===== src/rtl/spi_pkg.sv =====
// Shared SPI master types: FSM state encoding, SPI mode constants, select-width helper.
package spi_pkg;

    typedef enum logic [1:0] {
        IDLE,
        LEAD,
        SHIFT,
        TRAIL
    } spiState_e;

    // {cpol, cpha}
    localparam logic [1:0] MODE0 = 2'b00;
    localparam logic [1:0] MODE1 = 2'b01;
    localparam logic [1:0] MODE2 = 2'b10;
    localparam logic [1:0] MODE3 = 2'b11;

    function automatic int selWidth(input int numSlaves);
        return (numSlaves > 1) ? $clog2(numSlaves) : 1;
    endfunction

endpackage


===== src/rtl/spi_clkgen.sv =====
// SCLK timing base: counts CLK_DIV clk cycles per tick and marks leading/trailing SCLK edges.
module spi_clkgen #(
    parameter int CLK_DIV = 2
) (
    input  logic clk,
    input  logic reset,
    input  logic run,
    input  logic shiftEn,
    output logic tick,
    output logic leadEdge,
    output logic trailEdge
);

    localparam int CNT_W = (CLK_DIV > 1) ? $clog2(CLK_DIV) : 1;
    localparam logic [CNT_W-1:0] CNT_LAST = CNT_W'(CLK_DIV - 1);

    logic [CNT_W-1:0] cnt;
    logic             phase;  // 0: the next toggle moves SCLK away from its idle level

    assign tick      = run && (cnt == CNT_LAST);
    assign leadEdge  = tick && shiftEn && !phase;
    assign trailEdge = tick && shiftEn && phase;

    always_ff @(posedge clk or negedge reset) begin
        if (!reset) begin
            cnt   <= '0;
            phase <= 1'b0;
        end else if (!run) begin
            cnt   <= '0;
            phase <= 1'b0;
        end else begin
            cnt <= tick ? '0 : cnt + 1'b1;
            if (!shiftEn) begin
                phase <= 1'b0;
            end else if (tick) begin
                phase <= ~phase;
            end
        end
    end

endmodule


===== src/rtl/spi_master_gen.sv =====
// Parameterised SPI master: one frame per accepted start, selectable mode, bit order and slave.
module spi_master_gen
    import spi_pkg::*;
#(
    parameter int  DATA_WIDTH = 8,
    parameter int  NUM_SLAVES = 3,
    parameter int  CLK_DIV    = 2,
    localparam int SEL_WIDTH  = selWidth(NUM_SLAVES)
) (
    input  logic                  clk,
    input  logic                  reset,
    input  logic                  start,
    input  logic [SEL_WIDTH-1:0]  slaveSelect,
    input  logic                  cpol,
    input  logic                  cpha,
    input  logic                  lsbFirst,
    input  logic [DATA_WIDTH-1:0] masterDataToSend,
    output logic [DATA_WIDTH-1:0] masterDataReceived,
    output logic                  busy,
    output logic                  done,
    output logic                  selError,
    output logic                  SCLK,
    output logic [NUM_SLAVES-1:0] CS,
    output logic                  MOSI,
    input  logic                  MISO,
    output spiState_e             fsmState
);

    localparam int HC_W = $clog2(2 * DATA_WIDTH);
    localparam logic [HC_W-1:0] LAST_HALF = HC_W'(2 * DATA_WIDTH - 1);

    spiState_e             state;
    logic [NUM_SLAVES-1:0] csN;
    logic                  sclkR, mosiR, busyR, doneR, selErrR;
    logic                  cphaR, lsbR;
    logic [DATA_WIDTH-1:0] txShift, rxShift, rxData;
    logic [HC_W-1:0]       hcnt;
    logic                  tick, leadEdge, trailEdge;
    logic                  selOk, accept, sampleEdge, shiftEdge, nextBit;

    // Handshake: start is a request sampled only while busy is low; it is accepted when the
    // selected slave exists, otherwise selError pulses. busy stays high until the cycle after done.
    assign selOk  = int'(slaveSelect) < NUM_SLAVES;
    assign accept = start && !busyR && selOk;

    assign sampleEdge = cphaR ? trailEdge : leadEdge;
    assign shiftEdge  = cphaR ? leadEdge  : trailEdge;
    assign nextBit    = lsbR ? txShift[0] : txShift[DATA_WIDTH-1];

    spi_clkgen #(
        .CLK_DIV (CLK_DIV)
    ) u_clkgen (
        .clk       (clk),
        .reset     (reset),
        .run       (state != IDLE),
        .shiftEn   (state == SHIFT),
        .tick      (tick),
        .leadEdge  (leadEdge),
        .trailEdge (trailEdge)
    );

    always_ff @(posedge clk or negedge reset) begin
        if (!reset) begin
            state   <= IDLE;
            csN     <= '1;
            sclkR   <= 1'b0;
            mosiR   <= 1'b0;
            busyR   <= 1'b0;
            doneR   <= 1'b0;
            selErrR <= 1'b0;
            cphaR   <= 1'b0;
            lsbR    <= 1'b0;
            txShift <= '0;
            rxShift <= '0;
            rxData  <= '0;
            hcnt    <= '0;
        end else begin
            doneR   <= 1'b0;
            selErrR <= 1'b0;
            case (state)
                IDLE: begin
                    sclkR <= cpol;
                    mosiR <= 1'b0;
                    busyR <= 1'b0;
                    if (accept) begin
                        state   <= LEAD;
                        busyR   <= 1'b1;
                        cphaR   <= cpha;
                        lsbR    <= lsbFirst;
                        hcnt    <= '0;
                        rxShift <= '0;
                        for (int i = 0; i < NUM_SLAVES; i++) begin
                            csN[i] <= (i != int'(slaveSelect));
                        end
                        // cpha=0 presents the first bit as soon as CS falls
                        if (!cpha) begin
                            mosiR   <= lsbFirst ? masterDataToSend[0] : masterDataToSend[DATA_WIDTH-1];
                            txShift <= lsbFirst ? (masterDataToSend >> 1) : (masterDataToSend << 1);
                        end else begin
                            txShift <= masterDataToSend;
                        end
                    end else if (start && !busyR) begin
                        selErrR <= 1'b1;
                    end
                end
                LEAD: begin
                    if (tick) state <= SHIFT;
                end
                SHIFT: begin
                    if (tick) begin
                        sclkR <= ~sclkR;
                        hcnt  <= hcnt + 1'b1;
                        if (hcnt == LAST_HALF) state <= TRAIL;
                        if (sampleEdge) begin
                            rxShift <= lsbR ? {MISO, rxShift[DATA_WIDTH-1:1]}
                                            : {rxShift[DATA_WIDTH-2:0], MISO};
                        end
                        if (shiftEdge) begin
                            mosiR   <= nextBit;
                            txShift <= lsbR ? (txShift >> 1) : (txShift << 1);
                        end
                    end
                end
                TRAIL: begin
                    if (tick) begin
                        state  <= IDLE;
                        csN    <= '1;
                        mosiR  <= 1'b0;
                        doneR  <= 1'b1;
                        rxData <= rxShift;
                    end
                end
                default: state <= IDLE;
            endcase
        end
    end

    assign masterDataReceived = rxData;
    assign busy     = busyR;
    assign done     = doneR;
    assign selError = selErrR;
    assign SCLK     = sclkR;
    assign CS       = csN;
    assign MOSI     = mosiR;
    assign fsmState = state;

endmodule


===== config.mk =====
export PLATFORM = ihp-sg13g2
export DESIGN_NAME = spi_master_gen
export DESIGN_NICKNAME = d
export VERILOG_FILES = /design/src/rtl/spi_pkg.sv /design/src/rtl/spi_clkgen.sv /design/src/rtl/spi_master_gen.sv
export SDC_FILE = /design/constraint.sdc
export NUM_CORES = 1
export LEC_CHECK = 0
export BUFFER_PORTS_ARGS = -buffer_cell sg13g2_buf_2
export CAP_MARGIN = 15
export CORE_MARGIN = 17
export CORE_UTILIZATION = 60
export CTS_CLUSTER_DIAMETER = 120
export DETAILED_ROUTE_END_ITERATION = 10
export GPL_TIMING_DRIVEN = 0
export PLACE_DENSITY = 0.94
export SYNTH_ARGS = -nofsm -noshare
export SYNTH_HDL_FRONTEND = slang
export SYNTH_SLANG_ARGS = --single-unit

===== constraint.sdc =====
create_clock -name clk -period 2.84 [get_ports clk]
set_input_delay 0.426 -clock clk [delete_from_list [all_inputs] [get_ports clk]]
set_output_delay 0.426 -clock clk [all_outputs]
set_load 0.1 [all_outputs]

==> results by group, run 1 <==
STA
  • WHS: 301 ps
  • Slew headroom: 85.3%
  • Max-fanout violation count: 0
  • Max frequency: 0.639 GHz
  • Setup violations, final: 0
  • Pins Over Slew Limit: 0
  • Fin crit period: 1560 ps
  • Actual slew at the worst max-slew pin: ~370 ps
  • RSZ-0062 raised after global routing: no
  • Hold Violations, Final: 0
  • Fin crit share: 55.1%
  • Setup Total Neg Slack: 0 ps
  • Clock skew after layout: roughly 6.7 ps
  • Setup slack after layout: 1280 ps

Hold path
  • Hold depth: 2
  • HP Class: flop to flop
  • Min-delay src: CS[0]
  • Sink of the worst hold path: CS[0]

Drt
  • DR vias: 1,864
  • DRC viols: 0
  • Router iterations before antenna repair: 4
  • Initial DRC Count: 156
  • Routed Wire Length: 7.60 mm
  • Via density: 6.32
  • Number of antenna-violating nets in the routed design: 0
  • WL per Instance: between 20 and 30 um

Floorplan
  • Initial core utilization: between 60% and 70%
  • Core Box Area: 0.00648 mm2
  • DIE WIDTH: between 100 and 150 um
  • Ports: 35
  • Die area: 0.0135 mm2
  • Tap Count: 0
  • Cell Rows: 21
  • Vert. Die Dim: 116 um

Finish
  • Nets: ~310
  • P&R area growth vs syn: 15.5%
  • Final cell count without fillers: 295
  • Final Cell Area: 0.00466 mm2
  • Share of post-route cells with drive strength above 1: 16.6%
  • Fillcell total: 289
  • Antenna fix cells: 0

Clocking
  • Root buf cell: buf_4
  • Quantity of gates resized following cts: 0
  • CTS tree: done
  • Setup repair bufs after CTS: 0
  • Hold-fix buffers at CTS: 0
  • Worst-path clk slew: 50 ps
  • Total CTS buffers: 9
  • CTS sink cnt: 42
  • Worst-Skew Late Latency: 230 ps
  • CTS Buffer Depth: 2
  • H-Tree Depth: 3

Logic synthesis
  • Flop and latch count out of synthesis: 42
  • Mapped Nets: 242
  • Mapped Avg Cell Area: 17.9 um2
  • Netlist cell types: 23
  • Ys Warns: 1
  • Mapped Area: 0.00403 mm2
  • Syn Inst Count: between 200 and 250
  • Post-synthesis sequential area ratio: 51.0%

Critical path
  • Flop-to-flop setup slack: 1280 ps
  • CP Class: flop to flop
  • Startpoint types: flop
  • Crit path cell chain: buf_4 > buf_1 > nor4_2 > buf_2 > buf_1 > mux2_1
  • R2R Path End: lsbR
  • Worst stage delay on the critical path: 370 ps
  • Worst R2R Path Depth: 6
  • Worst path bufs/invs: 4
  • Crit path top cell by count: buf_1
  • R2R Path Start: fsmState[1]
  • Required time of the worst setup path: 2950 ps
  • CP Capture Type: flop
  • Slowest-stage cell, CP: nor4_2
  • Arrival @ worst endpoint: 1670 ps
  • CP top delay family: buffers and inverters
  • CP Max Fanout: 8

GRT
  • First-pass GRT wire length: 12.0 mm
  • Antenna violations before repair: 0
  • GRT Total Usage: a little over 8%
  • Number of global-route vias before repair: approximately 1,800
  • Pin count of the biggest net entering global routing: 9
  • Total grt overflow: 0

Placement
  • Worst slack, placed: 1180 ps
  • Area after DPL: roughly 0.0045 mm2
  • RePlAce Congestion: roughly 0.5
  • Port Buf Inserts: 34
  • Placed cells: 280
  • Hpwl dp: between 5 and 6 mm

Run
  • Max Cap Violations: 0

Power and ir drop
  • Maximum VDD drop: 0.00718 V
  • Leak: around 0.14 uW
  • PD cells: ~520 mW/mm2

Status
  • Status: completed
==> sequential cells by signal (all words and copies together) (netlist names) <==
name and count:
masterDataReceived 8, rxShift 8, txShift 8, hcnt 4
CS 3, fsmState 2, MOSI 1, SCLK 1
busy 1, cphaR 1, done 1, lsbR 1
selError 1, u_clkgen.cnt 1, u_clkgen.phase 1
==> layer usage <==
layer	global-route usage, %	vias up	wire [um]
Metal5	0	-	0
Metal1	-	940	-
Metal2	21.9	853	3960
Metal4	0.529	0	459
Metal3	11.3	71	3180
==> logic make-up after synthesis <==
kind of cell,after synthesis,synth area share (%)
simple gates,78,16.9
flops,42,51.0
mux,39,17.5
xor+xnor,4,1.44
compound gates,41,9.44
buf+inv,21,3.69
==> per-stage QoR <==
stage | utilization, % | power (uW)
final | 71.9 | 2440
after global routing | 71.9 | 2550
after CTS | 71.9 | 2440
after detailed placement | 69.4 | 2190
after global placement | 67.0 | 2100
after floorplan | - | 1930
==> where the power goes <==
| part | internal [uW] | switching (uW) |
|---|---|---|
| registers | 1090 | 97.1 |
| clock network | 123 | 132 |
| logic | 386 | 615 |
==> cell usage after synthesis <==
cell | number | share of area (%)
buf_4 | 1 | 0.36
nand2b_1 | 14 | 3.1
nor2_1 | 15 | 2.7
dfrbpq_1 | 42 | 51
a21oi_1 | 14 | 3.1
o21ai_1 | 23 | 5.2
nor2b_1 | 3 | 0.67
buf_1 | 10 | 1.8
a21o_1 | 1 | 0.31
nor4_1 | 1 | 0.27
buf_2 | 2 | 0.45
nor3_1 | 4 | 0.90
xor2_1 | 2 | 0.72
nand3b_1 | 7 | 2.2
nand3_1 | 5 | 1.1
a22oi_1 | 3 | 0.81
nand2_1 | 24 | 4.3
xnor2_1 | 2 | 0.72
and2_1 | 2 | 0.45
inv_1 | 8 | 1.1
nor2_2 | 2 | 0.54
mux2_1 | 39 | 18
nor4_2 | 1 | 0.54
==> worst reg2reg max path, stage by stage (launching register included) <==
cell and delay [ps]:
dfrbpq_1 210, buf_4 100, buf_1 150, nor4_2 370, buf_2 190, buf_1 210, mux2_1 210
==> worst max path at each step <==
stage / from / endpoint / slack, ps / cells past startpoint
final: fsmState[1] / lsbR / 1280 / 6
after global routing: fsmState[1] / CS[2] / 1190 / 7
after CTS: fsmState[1] / lsbR / 1300 / 6
after detailed placement: slaveSelect[0] / lsbR / 1180 / 6
after global placement: slaveSelect[0] / cphaR / 1410 / 5
after floorplan: fsmState[1] / masterDataReceived[0] / 1480 / 5
==> cell type report <==
type	instances	area, um2	area share, %
Sequential cell	42	2060	44.2
Multi-Input combinational cell	162	1830	39.2
Timing Repair Buffer	55	461	9.89
Clock buffer	9	131	2.80
Buffer	13	105	2.26
Inverter	8	43.5	0.935
Clock inverter	6	32.7	0.701
==> cells in the final DEF (no fill, tap or decap) <==
cell type / count
nand3_1: 5
a21oi_1: 14
inv_1: 14
nor4_2: 1
dfrbpq_1: 42
nor3_1: 4
nor2b_1: 3
buf_2: 36
nand2_1: 24
xnor2_1: 2
buf_4: 10
nor2_2: 2
and2_1: 2
nor2_1: 15
nand3b_1: 7
mux2_1: 39
buf_1: 31
a22oi_1: 3
o21ai_1: 23
xor2_1: 2
nand2b_1: 14
nor4_1: 1
a21o_1: 1
No activity file was read; power rests on OpenSTA's default activity.
==> run 2, diff against run 1 <==
Settings changed: CORE_UTILIZATION 60 to 51, PLACE_DENSITY 0.94 to 0.86.
Clock period 2.84 ns to 1.25 ns, I/O delays scaled along.
==> run 2 against run 1 <==
Routed wire length down 3.2%. Core utilization shrank 10 points. Highest routed layer unchanged. Critical endpoint is now hcnt[1]. Die area rose by 12%. Worst setup slack lost 1200 ps. Maximum frequency is 34% higher.
==> results by group, run 2 (synthesis gave the netlist of run 1 again) <==
Critical path
  • Crit path cell chain: buf_4 > buf_4 > nor2b_1 > buf_2 > buf_4 > nand3_1 > xor2_1 > nor2_1 (was buf_4 > buf_1 > nor4_2 > buf_2 > buf_1 > mux2_1)
  • Worst R2R Path Depth: 8 (was 6)
  • Startpoint types: flop (unchanged)
  • CP top delay family: buffers and inverters (unchanged)
  • Crit path top cell by count: buf_4 (was buf_1)
  • Required time of the worst setup path: 1360 ps (was 2950 ps)
  • R2R Path End: hcnt[1] (was lsbR)
  • CP Max Fanout: 8 (unchanged)
  • CP endpoint: hcnt[1] (was lsbR)
  • Arrival @ worst endpoint: 1270 ps (was 1670 ps)
  • Slowest-stage cell, CP: dfrbpq_2 (was nor4_2)
  • R2R Path Start: fsmState[1] (unchanged)
  • Worst path bufs/invs: 4 (unchanged)
  • CP Class: flop to flop (unchanged)
  • Worst setup path startpoint: fsmState[1] (unchanged)
  • Flop-to-flop setup slack: 90 ps (was 1280 ps)
  • Worst stage delay on the critical path: 210 ps (was 370 ps)
  • Levels on crit path: 8 (was 6)
  • CP Capture Type: flop (unchanged)

STA
  • RSZ-0062 raised after global routing: no (unchanged)
  • Max-fanout violation count: 0 (unchanged)
  • Actual slew at the worst max-slew pin: 247 ps (was 367 ps)
  • Hold Violations, Final: 0 (unchanged)
  • Max frequency: 0.859 GHz (was 0.639 GHz)
  • Pins Over Slew Limit: 0 (unchanged)
  • Slew headroom: 90.1% (was 85.3%)
  • Clock skew after layout: 6.36 ps (was 6.68 ps)
  • Fin crit share: 93.1% (was 55.1%)
  • Setup violations, final: 0 (unchanged)
  • Fin crit period: 1160 ps (was 1560 ps)

Finish
  • Final cell count without fillers: 298 (was 295)
  • Antenna fix cells: 0 (unchanged)
  • Nets: 310 (was 308)
  • P&R area growth vs syn: 17.4% (was 15.5%)
  • Most common cell after layout, fill and taps aside: buf_2 (was dfrbpq_1)
  • Share of post-route cells with drive strength above 1: 20.8% (was 16.6%)
  • Leading cell types in the layout, fill and taps excluded: buf_2, dfrbpq_1, mux2_1 (was dfrbpq_1, mux2_1, buf_2)

Power and ir drop
  • Tot Pwr: 5600 uW (was 2440 uW)
  • Maximum VDD drop: 0.0106 V (was 0.00718 V)
  • Leak: 0.210 uW (was 0.143 uW)
  • PD cells: 1180 mW/mm2 (was 524 mW/mm2)

Clocking
  • Worst-path clk slew: 50 ps (about the same)
  • Worst-Skew Late Latency: 230 ps (about the same)
  • CTS sink cnt: 42 (unchanged)
  • CTS tree: done (unchanged)
  • H-Tree Depth: 3 (unchanged)
  • Hold-fix buffers at CTS: 0 (unchanged)
  • Root buf cell: buf_4 (unchanged)
  • Total CTS buffers: 9 (unchanged)
  • CTS Buffer Depth: 2 (unchanged)

Hold path
  • HP Class: input port to flop (was flop to flop)

GRT
  • Number of global-route vias before repair: 1,830 (was 1,845)
  • GRT Total Usage: 6.98% (was 8.06%)
  • Total grt overflow: 0 (unchanged)
  • First-pass GRT wire length: 11.9 mm (was 12.0 mm)
  • Antenna violations before repair: 0 (unchanged)
  • Pin count of the biggest net entering global routing: 9 (unchanged)

Placement
  • Port Buf Inserts: 34 (unchanged)
  • Hpwl dp: 5.64 mm (was 5.97 mm)
  • Placed cells: 280 (unchanged)
  • RePlAce Congestion: 0.509 (was 0.491)

Floorplan
  • Initial core utilization: 52.5% (was 62.3%)
  • Cell Rows: 23 (was 21)
  • DIE WIDTH: 123 um (was 116 um)
  • Ports: 35 (unchanged)
  • Core Box Area: 0.00768 mm2 (was 0.00648 mm2)
  • Die area: 0.0151 mm2 (was 0.0135 mm2)
  • Tap Count: 0 (unchanged)
  • Vert. Die Dim: 123 um (was 116 um)

Drt
  • Metal4 wire length: 324 um (was 459 um)
  • Highest Signal Layer: Metal4 (unchanged)
  • Via density: 6.08 (was 6.32)
  • Routed Wire Length: 7.36 mm (was 7.60 mm)
  • WL per Instance: 24.7 um (was 25.8 um)
  • Number of antenna-violating nets in the routed design: 0 (unchanged)
  • Initial DRC Count: 132 (was 156)
  • DRC viols: 0 (unchanged)
  • DR vias: 1,811 (was 1,864)
  • Metal3 Wirelength: 3.24 mm (was 3.18 mm)
  • Router iterations before antenna repair: 4 (unchanged)
  • Routed Metal2 length: 3.80 mm (was 3.96 mm)

Run
  • Max Cap Violations: 0 (unchanged)

Status
  • Status: completed (unchanged)
-- run 2: cell type report --
cell class | instances | area, um2
repair buffers | 57 | 521
multi-input cells | 162 | 1830
inverters | 8 | 43.5
clock buffers | 10 | 138
fillers | 405 | 2940
clock inverters | 6 | 32.7
flip-flops and latches | 42 | 2060
plain buffers | 13 | 109
-- run 2: where the power goes --
group / total [uW] / switching [uW] / internal, uW
combinational: 2310 / 1360 / 950
clock: 597 / 310 / 288
sequential: 2690 / 214 / 2480
-- run 2: worst reg2reg max path, delay by kind of cell (launching register included) --
kind	cells	stage delay (ps)
buf+inv	4	430
simple gates	3	280
xor+xnor	1	120
flops	1	210
-- run 2: stage by stage --
step	utilization, %	setup WS (ps)	instance area, um2	setup TNS (ps)	hold WS, ps
5_1_grt	61.6	11.9	4730	0	135
4_1_cts	61.0	15.9	4680	0	140
2_1_floorplan	-	69.2	4040	0	272
3_5_place_dp	58.6	-240	4500	-2420	290
6_report	61.6	85.8	4730	0	142
3_3_place_gp	56.6	45.1	4350	0	286
-- run 2: how the worst min path moves through the flow --
stage	startpoint	end	slack (ps)	cells past startpoint
floorplan	CS[0]	CS[0]	270	2
global placement	CS[0]	CS[0]	290	2
detailed placement	CS[1]	CS[1]	290	2
CTS	slaveSelect[1]	selError	140	3
global route	slaveSelect[1]	selError	140	3
finish	slaveSelect[1]	selError	140	3
-- run 2: timing repair --
| action | 4_1_cts | 5_1_grt |
|---|---|---|
| pin swaps | 1 | 1 |
| resized for setup | 4 | 8 |
| setup endpoints to repair | 29 | 28 |
| hold endpoints to repair | 0 | 0 |
| setup buffers | 1 | 1 |
-- run 2: routing by layer --
layer | vias to the layer above | track usage (%)
Metal3 | 46 | 10.3
Metal4 | 0 | 0.124
Metal1 | 946 | -
Metal2 | 819 | 18.6
Metal5 | - | 0
